===== config.mk =====
export PLATFORM = asap7
export DESIGN_NAME = uart_tx_arbiter
export DESIGN_NICKNAME = d
export VERILOG_FILES = /design/src/rtl/uart_tx_arbiter_pkg.sv /design/src/rtl/uart_tx_arbiter_rr_picker.sv /design/src/rtl/uart_tx_arbiter.sv
export SDC_FILE = /design/constraint.sdc
export NUM_CORES = 1
export LEC_CHECK = 0
export BUFFER_PORTS_ARGS = -buffer_cell BUFx2_ASAP7_75t_R
export CAP_MARGIN = 20
export CELL_PAD_IN_SITES_DETAIL_PLACEMENT = 0
export CELL_PAD_IN_SITES_GLOBAL_PLACEMENT = 1
export CORE_MARGIN = 1
export CORE_UTILIZATION = 45
export CORNER = BC
export CTS_BUF_LIST = BUFx16f_ASAP7_75t_R
export CTS_CLUSTER_DIAMETER = 20
export CTS_CLUSTER_SIZE = 28
export DETAILED_ROUTE_END_ITERATION = 8
export PLACE_DENSITY = 0.95
export SLEW_MARGIN = 20
export SYNTH_ARGS = -nofsm -noshare
export SYNTH_HDL_FRONTEND = slang
export SYNTH_SLANG_ARGS = --single-unit

===== constraint.sdc =====
# times in ps, capacitances in fF
create_clock -name clk -period 672 [get_ports clk]
set_clock_uncertainty 5 [all_clocks]
set_input_delay 67.2 -clock clk [delete_from_list [all_inputs] [get_ports clk]]
set_output_delay 67.2 -clock clk [all_outputs]
set_load 5 [all_outputs]

===== src/rtl/uart_tx_arbiter_pkg.sv =====
// Shared definitions for the Uart8 transmit-side arbiter: controller state
// encoding (reused by future rx-side controllers) and the latched-transfer record.
package uart_tx_arbiter_pkg;

  localparam logic [1:0] ST_IDLE      = 2'd0;
  localparam logic [1:0] ST_LOAD      = 2'd1;
  localparam logic [1:0] ST_WAIT_BUSY = 2'd2;
  localparam logic [1:0] ST_WAIT_DONE = 2'd3;

  typedef struct packed {
    logic [7:0] data;
    logic       last;
  } xfer_t;

endpackage


===== src/rtl/uart_tx_arbiter_rr_picker.sv =====
// Combinational round-robin picker: first set bit of req searching from ptr+1
// upward with wrap-around; ptr itself is checked last.
module rr_picker #(
  parameter int N  = 4,
  parameter int IW = $clog2(N)
) (
  input  logic [N-1:0]  req,
  input  logic [IW-1:0] ptr,
  output logic [N-1:0]  pick,
  output logic [IW-1:0] idx,
  output logic          any
);

  logic [IW-1:0] cand;

  always_comb begin
    // NOTE: every output gets a default before the search so no path can infer a latch.
    pick = '0;
    idx  = '0;
    any  = 1'b0;
    cand = '0;
    for (int k = 1; k <= N; k++) begin
      cand = IW'((int'(ptr) + k) % N);
      if (!any && req[cand]) begin
        any       = 1'b1;
        pick[cand] = 1'b1;
        idx       = cand;
      end
    end
  end

endmodule


===== src/rtl/uart_tx_arbiter.sv =====
// Shares one Uart8 transmitter between N_REQ byte producers: round-robin grant,
// packets locked to one owner until its last byte, watchdog on unacknowledged starts.
module uart_tx_arbiter
  import uart_tx_arbiter_pkg::*;
#(
  parameter int N_REQ         = 4,
  parameter int START_TIMEOUT = 16
) (
  input  logic               clk,
  input  logic               rstN,
  input  logic [N_REQ-1:0]   reqValid,
  input  logic [N_REQ-1:0]   reqLast,
  input  logic [8*N_REQ-1:0] reqData,
  output logic [N_REQ-1:0]   reqReady,
  output logic [N_REQ-1:0]   grant,
  output logic [N_REQ-1:0]   doneP,
  output logic [N_REQ-1:0]   errP,
  output logic               txEn,
  output logic               txStart,
  output logic [7:0]         txData,
  input  logic               txBusy,
  input  logic               txDone
);

  localparam int IW = $clog2(N_REQ);
  localparam int TW = $clog2(START_TIMEOUT + 1);

  logic [1:0]       state_q, state_d;
  logic [IW-1:0]    owner_q, owner_d;
  logic [IW-1:0]    rr_ptr_q, rr_ptr_d;
  xfer_t            xfer_q, xfer_d;
  logic             lock_q, lock_d;
  logic [TW-1:0]    timer_q, timer_d;
  logic [N_REQ-1:0] grant_q, grant_d;
  logic [N_REQ-1:0] ready_q, ready_d;
  logic [N_REQ-1:0] done_q, done_d;
  logic [N_REQ-1:0] err_q, err_d;
  logic             start_q, start_d;
  logic             en_q, en_d;

  logic [N_REQ-1:0] elig;
  logic [N_REQ-1:0] pick;
  logic [IW-1:0]    pick_idx;
  logic             pick_any;
  logic             complete;

  // While locked grant_q still holds the owner's one-hot, so it doubles as the eligibility mask.
  assign elig = lock_q ? (reqValid & grant_q) : reqValid;

  rr_picker #(.N(N_REQ), .IW(IW)) u_picker (
    .req  (elig),
    .ptr  (rr_ptr_q),
    .pick (pick),
    .idx  (pick_idx),
    .any  (pick_any)
  );

  always_comb begin
    state_d  = state_q;
    owner_d  = owner_q;
    rr_ptr_d = rr_ptr_q;
    xfer_d   = xfer_q;
    lock_d   = lock_q;
    timer_d  = timer_q;
    grant_d  = grant_q;
    ready_d  = '0;
    done_d   = '0;
    err_d    = '0;
    start_d  = 1'b0;
    en_d     = 1'b1;
    complete = 1'b0;

    case (state_q)
      ST_IDLE: begin
        // A UART still busy (e.g. reset released mid-frame) must finish before any new start.
        if (!txBusy && pick_any) begin
          owner_d     = pick_idx;
          xfer_d.data = reqData[{pick_idx, 3'b000} +: 8];
          xfer_d.last = reqLast[pick_idx];
          grant_d     = pick;
          ready_d     = pick;
          start_d     = 1'b1;
          timer_d     = '0;
          state_d     = ST_LOAD;
        end
      end
      ST_LOAD: begin
        timer_d = timer_q + TW'(1);
        state_d = ST_WAIT_BUSY;
      end
      ST_WAIT_BUSY: begin
        timer_d = timer_q + TW'(1);
        if (txDone) begin
          complete = 1'b1;
        end else if (txBusy) begin
          state_d = ST_WAIT_DONE;
        end else if (timer_q >= TW'(START_TIMEOUT - 1)) begin
          err_d    = grant_q;
          lock_d   = 1'b0;
          rr_ptr_d = owner_q;
          grant_d  = '0;
          state_d  = ST_IDLE;
        end
      end
      ST_WAIT_DONE: complete = txDone;
      default:      state_d  = ST_IDLE;
    endcase

    if (complete) begin
      done_d  = grant_q;
      state_d = ST_IDLE;
      if (xfer_q.last) begin
        lock_d   = 1'b0;
        rr_ptr_d = owner_q;
        grant_d  = '0;
      end else begin
        lock_d = 1'b1;
      end
    end
  end

  // NOTE: non-blocking assignments only, so every flop samples pre-edge values.
  always_ff @(posedge clk or negedge rstN) begin
    if (!rstN) begin
      state_q  <= ST_IDLE;
      owner_q  <= '0;
      rr_ptr_q <= IW'(N_REQ - 1);
      xfer_q   <= '0;
      lock_q   <= 1'b0;
      timer_q  <= '0;
      grant_q  <= '0;
      ready_q  <= '0;
      done_q   <= '0;
      err_q    <= '0;
      start_q  <= 1'b0;
      en_q     <= 1'b0;
    end else begin
      state_q  <= state_d;
      owner_q  <= owner_d;
      rr_ptr_q <= rr_ptr_d;
      xfer_q   <= xfer_d;
      lock_q   <= lock_d;
      timer_q  <= timer_d;
      grant_q  <= grant_d;
      ready_q  <= ready_d;
      done_q   <= done_d;
      err_q    <= err_d;
      start_q  <= start_d;
      en_q     <= en_d;
    end
  end

  assign reqReady = ready_q;
  assign grant    = grant_q;
  assign doneP    = done_q;
  assign errP     = err_q;
  assign txEn     = en_q;
  assign txStart  = start_q;
  assign txData   = xfer_q.data;

endmodule


==> results by group, run 1 <==
Min path
  • Worst hold endpoint: errP[0]
  • HP Start: grant[0]
  • WHS Path Cells: 1
  • Tightest Hold Check Type: reg2reg

STA
  • Tcrit/Tclk final: 0.4878
  • Setup TNS: 0 ps
  • Slew Limit Headroom: 0.5632
  • Final Max Tran Viols: 0
  • Final WS setup: 344.2 ps
  • Endpoints failing hold: 0
  • RSZ-0062 raised after global routing: false
  • Fmax achieved: 3051 MHz
  • Min Tclk post-route: 327.8 ps
  • Measured slew at the worst slew-check pin: 139.8 ps
  • Setup Viol. Count Final: 0

Critical path
  • Critical-path top delay cell: DFFASRHQNx1
  • R2R Path End: txData[6]
  • Worst Path Required: ~690 ps
  • CP Buf/Inv Count: 0
  • R2r setup slk: around 340 ps
  • Critical Path AT: 348 ps
  • Worst path max stage delay: 69 ps
  • CP startpoint kind: flip-flop
  • Setup CP Type: reg2reg
  • CP Launch Point: lock_q
  • R2R depth: 7
  • CP Capture Type: flip-flop
  • Worst reg2reg startpoint: lock_q
  • Critical path cell sequence: OA21x2 > AO221x2 > NOR3x1 > OR3x1 > NOR2x1 > AO21x1 > AO222x2
  • CP max FO: 18
  • Top delay family on crit path: simple AND/OR/NAND/NOR gates

Floorplan
  • Die area: between 100 and 150 um^2
  • Core area: 76.05 um^2
  • Die width: roughly 11 um
  • Row Count: 32
  • Die Y: 10.85 um
  • Initial Util: 0.4634
  • I/O Pins: 70

Clock network
  • Post_cts resized: 0
  • Clock latency on the worst-skew pair: 32 ps
  • Setup Fix Bufs, Post-CTS: 0
  • Hold_buf cts: 0
  • Clock transition at the registers of the reported paths: 9 ps
  • Max Root-Sink Buffers: 2
  • Clock sink count: 39
  • CTS Buf Count: 5
  • TritonCTS clock tree: done
  • Root Driver: BUFx16f
  • Htree depth: 2

Global route
  • GR Layer Usage M3: 0.1420
  • M2 Use GR: 0.1556
  • M4 usage: 0.03511
  • Number of global-route vias before repair: 2,545
  • First-pass GRT wire length: 1146 um
  • Largest net degree at the start of global routing: 40
  • GRT Util Overall: 0.07286
  • GR peak layer: M2
  • Overflow after GRT: 0

Outcome
  • Status: complete, no violations

Yosys
  • Post-synth top cells: AO21x1, DFFASRHQNx1, INVx1
  • Netlist cell types: 37
  • Area share of the leading cell type in the synthesized netlist: 0.4195
  • Syn avg cell area: 0.1350 um^2
  • Ys Warns: 1
  • Synth top area cells: DFFASRHQNx1, AO21x1, OA21x2, AO222x2, INVx1
  • Count leader, synth: AO21x1
  • Synth Register Bits: 39
  • Mapped Cells: 261
  • Ys async rst share: 1.000
  • Leading area contributor after synthesis: DFFASRHQNx1
  • Post-synthesis cell area: 35.24 um^2
  • Part of the Yosys area used for sequential elements: 0.4195
  • Main flop type after synthesis: DFFASRHQNx1

Detailed routing
  • Routed M3 length: 334 um
  • Post-DRT Antenna Nets: 0
  • Via density: roughly 6.4
  • WL M4: 84 um
  • M2 wire length: 250 um
  • DRC: 0
  • Starting DRT DRC Count: 79
  • Initial DRT Pass Iterations: 4
  • WL per Instance: 1.685 um
  • Via count: roughly 2,700
  • WL final: 701 um

Job
  • Max_cap viols: 0

Power
  • IR Drop Worst-Case VDD: 0.003034 V
  • Cell Pwr Density: 14,600 nW/um^2
  • Leak Pwr: 21.16 nW

Cells and area
  • Filler instances: 462
  • Area delta synth->final: 23.25%
  • Layout cell share with drive strength beyond 1: 0.3722
  • NumNets Final: 395
  • Ant diodes: 0

Place
  • Gpl congestion: 0.5860
  • Port bufs: 69
  • Pre-CTS setup slack: roughly 340 ps
  • Post-detail-place hpwl: 540.9 um
==> registers in the layout, indices dropped and copies added, names as in the netlist <==
| signal | flops |
|---|---|
| lock_q | 1 |
| state_q | 2 |
| rr_ptr_q | 2 |
| doneP | 4 |
| xfer_q | 1 |
| txStart | 1 |
| txData | 8 |
| txEn | 1 |
| timer_q | 5 |
| reqReady | 4 |
| errP | 4 |
| owner_q | 2 |
| grant | 4 |
==> how the worst max path moves through the flow <==
stage / cells past startpoint / slack [ps] / end
global route: 7 / 339 / txData[6]
global placement: 8 / 344 / txData[7]
CTS: 7 / 349 / txData[6]
floorplan: 10 / 423 / txData[2]
detailed placement: 8 / 340 / txData[6]
finish: 7 / 344 / txData[6]
==> through the flow <==
stage	power (W)	hold slack [ps]	instance area (um^2)	utilization	std cells
2_1_floorplan	0.0004999	33.96	36.95	-	300
3_3_place_gp	0.0005239	34.59	41.64	0.5475	408
3_5_place_dp	0.0005274	35.57	41.64	0.5475	408
4_1_cts	0.0006349	34.56	43.43	0.5711	416
5_1_grt	0.0006554	35.56	43.43	0.5711	416
6_report	0.0006342	34.08	43.43	0.5711	416
==> placed cells by master (no fill, tap or decap), types with 2 or more instances in the layout <==
| cell | n |
|---|---|
| AO21x1 | 44 |
| BUFx2 | 69 |
| OR4x1 | 3 |
| INVx3 | 2 |
| OR3x1 | 3 |
| AND4x1 | 9 |
| AND2x2 | 7 |
| AND2x4 | 2 |
| OA211x2 | 5 |
| INVx1 | 35 |
| DFFASRHQNx1 | 39 |
| NAND2x1 | 13 |
| INVx2 | 4 |
| TIEHIx1 | 40 |
| BUFx16f | 5 |
| NOR2x1 | 7 |
| AO222x2 | 9 |
| AND3x1 | 11 |
| OAI21x1 | 9 |
| OA21x2 | 20 |
==> report_power, final <==
part           switching (W)  internal, W
registers          0.0000370     0.000120
logic               0.000188     0.000184
clock network      0.0000367    0.0000694
total               0.000261     0.000373
==> metal layers <==
metal  vias up  part of all wire
M7           -                 0
M6           0                 0
M5           0             0.044
M4          39              0.12
M3         181              0.48
M2        1425              0.36
M1        1037                 -
==> worst reg2reg max path: stages (launching register included) <==
cell	delay (ps)
DFFASRHQNx1	69
OA21x2	26
AO221x2	32
NOR3x1	13
OR3x1	62
NOR2x1	58
AO21x1	27
AO222x2	30
==> kinds of logic after synthesis <==
family / count (synthesis) / synth area share
buffers and inverters: 64 / 0.1154
flip-flops: 39 / 0.4195
AO/OA/AOI/OAI: 95 / 0.2921
other: 1 / 0.001241
AND/OR/NAND/NOR: 60 / 0.1626
XOR/XNOR: 2 / 0.009102
==> final cells by class <==
class | count | area (um^2) | share of cell area
tap | 64 | 1.866 | 0.04297
clock inverter | 3 | 0.1895 | 0.004364
clock buffer | 5 | 1.604 | 0.03693
sequential | 39 | 14.78 | 0.3404
inverter | 39 | 1.866 | 0.04297
tie | 40 | 1.750 | 0.04028
timing repair buffer | 69 | 5.030 | 0.1158
multi-input combinational | 157 | 16.34 | 0.3763
Note: power is estimated with default switching activity, not from simulation.
==> inputs of run 2 (changes only) <==
--- a/config.mk
+++ b/config.mk
@@ -10,13 +10,13 @@
 export CELL_PAD_IN_SITES_DETAIL_PLACEMENT = 0
 export CELL_PAD_IN_SITES_GLOBAL_PLACEMENT = 1
 export CORE_MARGIN = 1
-export CORE_UTILIZATION = 45
+export CORE_UTILIZATION = 42
 export CORNER = BC
 export CTS_BUF_LIST = BUFx16f_ASAP7_75t_R
 export CTS_CLUSTER_DIAMETER = 20
 export CTS_CLUSTER_SIZE = 28
 export DETAILED_ROUTE_END_ITERATION = 8
-export PLACE_DENSITY = 0.95
+export PLACE_DENSITY = 0.91
 export SLEW_MARGIN = 20
 export SYNTH_ARGS = -nofsm -noshare
 export SYNTH_HDL_FRONTEND = slang
==> constraint.sdc (replaced) <==
# times in ps, capacitances in fF
create_clock -name clk -period 335 [get_ports clk]
set_clock_uncertainty 5 [all_clocks]
set_input_delay 33.5 -clock clk [delete_from_list [all_inputs] [get_ports clk]]
set_output_delay 33.5 -clock clk [all_outputs]
set_load 5 [all_outputs]
==> run 2 against run 1 <==
  * Wire length up 5.6%
  * Via count up 0.34%
  * Sequential share of layout area down 0.28 points
  * Critical path depth unchanged
  * Register-to-register slack worse by 320 ps
  * Non-clock buffer count up 3
  * First-iteration DRC count up 29%
  * Worst setup slack worse by 320 ps
  * Die area up 5.8%
  * Clock power up 110%
  * Critical path type unchanged
  * Largest power group unchanged
  * Highest routed layer unchanged
==> results by group, run 2 (synthesis results as in run 1) <==
Clock network
  • Setup Fix Bufs, Post-CTS: 0
  • Hold_buf cts: 0
  • CTS Buf Count: 5
  • Post_cts resized: 0
  • Max Root-Sink Buffers: 2
  • TritonCTS clock tree: done
  • Clock transition at the registers of the reported paths: 9 ps
  • Clock sink count: 39
  • Root Driver: BUFx16f
  • Clock latency on the worst-skew pair: about 32 ps
  • Htree depth: 2

Cells and area
  • Fin util: 0.5386
  • Area delta synth->final: 24.29%
  • Leading cell types in the layout, fill and taps excluded: BUFx2, AO21x1, TIEHIx1, DFFASRHQNx1, INVx1
  • Ant diodes: 0
  • Max FFs per register: 8
  • Most common cell after layout, fill and taps aside: BUFx2
  • Layout cell share with drive strength beyond 1: 0.3803
  • Finished layout cell area: around 44 um^2
  • NumNets Final: approximately 400

Critical path
  • Critical Path AT: 319 ps
  • Critical path cell sequence: INVx2 > AO21x1 > OAI21x1 > AO221x1 > NAND3x1 > AO21x1 > AO222x2
  • R2r setup slk: 29 ps
  • CP startpoint kind: flip-flop
  • Worst path max stage delay: 69 ps
  • CP Capture Type: flip-flop
  • CP max FO: 19
  • CP dominant cell by count: AO21x1
  • Critical-path top delay cell: DFFASRHQNx1
  • Worst Path Required: about 350 ps
  • Setup CP Type: reg2reg

Place
  • Gpl congestion: 0.5601
  • Placement Cell Area: about 42 um^2
  • Pre-CTS setup slack: roughly 34 ps
  • Post-detail-place hpwl: 556.6 um
  • Port bufs: roughly 70

Detailed routing
  • Starting DRT DRC Count: around 100
  • Via count: 2,691
  • Post-DRT Antenna Nets: 0
  • WL final: roughly 740 um
  • Via density: 6.392
  • Initial DRT Pass Iterations: 3
  • DRC: 0
  • WL per Instance: 1.758 um

STA
  • RSZ-0062 raised after global routing: false
  • Final WS setup: 28.55 ps
  • Tcrit/Tclk final: 0.9148
  • Endpoints failing hold: 0
  • Fmax achieved: 3263 MHz
  • Setup TNS: 0 ps
  • Min Tclk post-route: 306.5 ps
  • Slew Limit Headroom: 0.5910
  • Final Max Tran Viols: 0
  • Setup Viol. Count Final: 0
  • Measured slew at the worst slew-check pin: 130.9 ps

Global route
  • Number of global-route vias before repair: 2,576
  • GRT Util Overall: 0.07500
  • Overflow after GRT: 0
  • Largest net degree at the start of global routing: 40
  • First-pass GRT wire length: 1200 um

Floorplan
  • I/O Pins: 70
  • Die width: between 10 and 15 um
  • Core area: 81.31 um^2
  • Row Count: 33
  • Die Y: between 10 and 15 um
  • Die area: approximately 120 um^2
  • Initial Util: 0.4334

Outcome
  • Status: complete, no violations

Power
  • Leak Pwr: 21.45 nW
  • IR Drop Worst-Case VDD: 0.007151 V
  • Cell Pwr Density: 29,360 nW/um^2

Min path
  • Tightest Hold Check Type: in2reg

Job
  • Max_cap viols: 0
[run 2: worst paths after layout]
kind / startpoint / cells after the start / end
max in group asynchronous: rstN / 1 / rr_ptr_q[1]
setup / recovery: rr_ptr_q[0] / 7 / xfer_q[0]
min in group asynchronous: rstN / 1 / reqReady[3]
hold reg to reg: grant[0] / 1 / errP[0]
setup reg to reg: rr_ptr_q[0] / 7 / xfer_q[0]
hold / removal: txDone / 2 / doneP[0]
[run 2: cell type report]
cell class,instances,area [um^2]
clock buffer,5,1.604
clock inverter,3,0.2333
fill,470,37.51
inverter,39,1.866
multi-input combinational,157,16.34
sequential,39,14.78
tap,66,1.925
tie,40,1.750
timing repair buffer,72,5.293
[run 2: metrics by stage]
stage | total power, W | hold slack [ps] | std cells
3_3_place_gp | 0.001056 | 34.93 | 413
3_5_place_dp | 0.001067 | 35.27 | 413
6_report | 0.001286 | 15.15 | 421
5_1_grt | 0.001327 | 15.48 | 421
2_1_floorplan | 0.001003 | 2.708 | 300
4_1_cts | 0.001287 | 14.19 | 421
[run 2: layer usage]
metal,share of wire,track usage,vias to the layer above,wire length (um)
M3,0.48,0.1473,194,353
M4,0.13,0.03625,33,97
M6,0,0,0,0
M2,0.35,0.1558,1421,258
M7,0,0,-,0
M1,-,-,1043,-
M5,0.042,0.02849,0,31
[run 2: worst max-delay path: cells and delay by family (launching register included)]
family | cells | cell delay [ps]
compound gates | 5 | 124
flops | 1 | 69
simple gates | 1 | 60
buf+inv | 1 | 30
[run 2: power breakdown]
part           leakage [nW]  internal [W]  switching (W)
sequential             4.35      0.000240      0.0000624
combinational          15.3      0.000374       0.000391
clock                  1.79      0.000141      0.0000783
==> inputs of run 3 (changes only) <==
--- a/config.mk
+++ b/config.mk
@@ -9,6 +9,7 @@
 export CAP_MARGIN = 20
 export CELL_PAD_IN_SITES_DETAIL_PLACEMENT = 0
 export CELL_PAD_IN_SITES_GLOBAL_PLACEMENT = 1
+export CORE_ASPECT_RATIO = 0.5
 export CORE_MARGIN = 1
 export CORE_UTILIZATION = 42
 export CORNER = BC
==> run 3 against run 2 <==
  * Register-to-register slack better by 8 ps
  * Flip-flop and latch count is the same
  * Final cell count is 4.8% lower
  * Non-clock buffer count unchanged
  * Utilization is 0.11 points higher
  * Wire length is 1.1% lower
  * Sequential share of layout area grew 0.42 points
  * Critical path depth did not move
  * Total power is 0.15% higher
  * Count of clock-buffer cells in the layout unchanged
  * Die area grew 1.8%
  * Critical path type unchanged
  * Critical endpoint is now txData[7]
  * Largest power group unchanged
==> results by group, run 3 (synthesis results as in run 1) <==
STA
  • Measured slew at the worst slew-check pin: 131.0 ps
  • Final WS setup: around 37 ps
  • Min Tclk post-route: slightly below 300 ps
  • Setup Viol. Count Final: 0
  • Fmax achieved: 3351 MHz
  • Tcrit/Tclk final: 0.8909
  • Final Max Tran Viols: 0
  • Endpoints failing hold: 0
  • Setup TNS: 0 ps
  • RSZ-0062 raised after global routing: false
  • Slew Limit Headroom: 0.5905

Place
  • Placement Cell Area: slightly above 40 um^2
  • Pre-CTS setup slack: 43.87 ps
  • Post-detail-place hpwl: approximately 570 um
  • Port bufs: 69
  • Gpl congestion: between 0.5 and 0.6

Floorplan
  • I/O Pins: 70
  • Die area: 126.8 um^2
  • Die Y: between 8 and 9 um
  • Row Count: 23
  • Initial Util: 0.4397
  • Die width: about 15 um
  • Core area: 80.15 um^2

Clock network
  • Clock sink count: 39
  • Clock transition at the registers of the reported paths: 9 ps
  • Max Root-Sink Buffers: 2
  • Post_cts resized: 0
  • CTS Buf Count: 5
  • TritonCTS clock tree: done
  • Htree depth: 2
  • Clock latency on the worst-skew pair: 31 ps
  • Setup Fix Bufs, Post-CTS: 0
  • Root Driver: BUFx16f
  • Hold_buf cts: 0

Detailed routing
  • Post-DRT Antenna Nets: 0
  • DRC: 0
  • Via density: 6.703
  • Starting DRT DRC Count: between 40 and 50
  • Initial DRT Pass Iterations: 4
  • WL per Instance: 1.825 um
  • Via count: 2,688
  • WL final: approximately 730 um

Critical path
  • Critical-path top delay cell: DFFASRHQNx1
  • Setup CP Type: reg2reg
  • Critical path cell sequence: OA21x2 > AO221x2 > NOR3x1 > OR3x1 > NOR2x1 > AO21x1 > AO222x2
  • CP startpoint kind: flip-flop
  • CP Capture Type: flip-flop
  • Critical Path AT: 320 ps
  • CP max FO: 12
  • Worst Path Required: 356 ps
  • Worst path max stage delay: slightly above 70 ps

Min path
  • Tightest Hold Check Type: in2reg

Outcome
  • Status: complete, no violations

Power
  • IR Drop Worst-Case VDD: 0.01032 V
  • Cell Pwr Density: 29,770 nW/um^2
  • Leak Pwr: 21.57 nW

Cells and area
  • Layout cell share with drive strength beyond 1: 0.3803
  • NumNets Final: 398
  • Leading cell types in the layout, fill and taps excluded: BUFx2, AO21x1, TIEHIx1, DFFASRHQNx1, INVx1
  • Finished layout cell area: approximately 43 um^2
  • Filler instances: 429
  • Ant diodes: 0
  • Max FFs per register: 8
  • Fin util: 0.5397
  • Most common cell after layout, fill and taps aside: BUFx2
  • Area delta synth->final: 22.76%

Global route
  • GR peak layer: M2
  • Number of global-route vias before repair: around 2,600
  • First-pass GRT wire length: about 1200 um
  • M4 usage: 0.03016
  • GR Layer Usage M3: 0.1451
  • Largest net degree at the start of global routing: 40
  • Overflow after GRT: 0
  • GRT Util Overall: 0.07195
  • M2 Use GR: 0.1501

Job
  • Max_cap viols: 0
run 3: per-stage QoR:
stage               hold WS (ps)  total power, W  cells
finish                     17.19        0.001288    401
CTS                        16.25        0.001288    401
floorplan                  2.708        0.001003    300
detailed placement         35.18        0.001063    393
global route               17.11        0.001328    401
global placement           35.02        0.001052    393
run 3: routing by layer:
metal | vias up | part of all wire | wire [um]
M6 | 0 | 0 | 0
M3 | 189 | 0.46 | 338
M2 | 1416 | 0.37 | 269
M1 | 1043 | - | -
M5 | 0 | 0.059 | 43
M7 | - | 0 | 0
M4 | 40 | 0.11 | 81
run 3: final cells by class:
cell class,instances,area (um^2),area share
Clock buffer,5,1.604,0.03707
Clock inverter,3,0.2770,0.006404
Inverter,39,1.866,0.04314
Multi-Input combinational cell,157,16.34,0.3778
Sequential cell,39,14.78,0.3418
Tap cell,46,1.341,0.03101
Tie cell,40,1.750,0.04044
Timing Repair Buffer,72,5.293,0.1223
run 3: path summary, 6_finish.rpt:
path / from / endpoint / slack [ps] / cells after the start
min in group asynchronous: rstN / owner_q[1] / 21 / 1
max in group asynchronous: rstN / rr_ptr_q[0] / 254 / 1
min reg2reg: grant[0] / errP[0] / 34 / 1
max: lock_q / txData[7] / 37 / 7
max reg2reg: lock_q / txData[7] / 37 / 7
min: txDone / doneP[0] / 17 / 2
run 3: power by group:
group / leakage [nW] / total [W] / internal (W) / switching [W]
logic: 15.4 / 0.000761 / 0.000373 / 0.000388
clock network: 1.84 / 0.000222 / 0.000142 / 0.0000804
registers: 4.35 / 0.000305 / 0.000240 / 0.0000652
run 3: critical path, delay by kind of cell (launching register included):
family / cells / cell delay, ps
AO/OA/AOI/OAI: 4 / 112
AND/OR/NAND/NOR: 3 / 98
flip-flops: 1 / 70
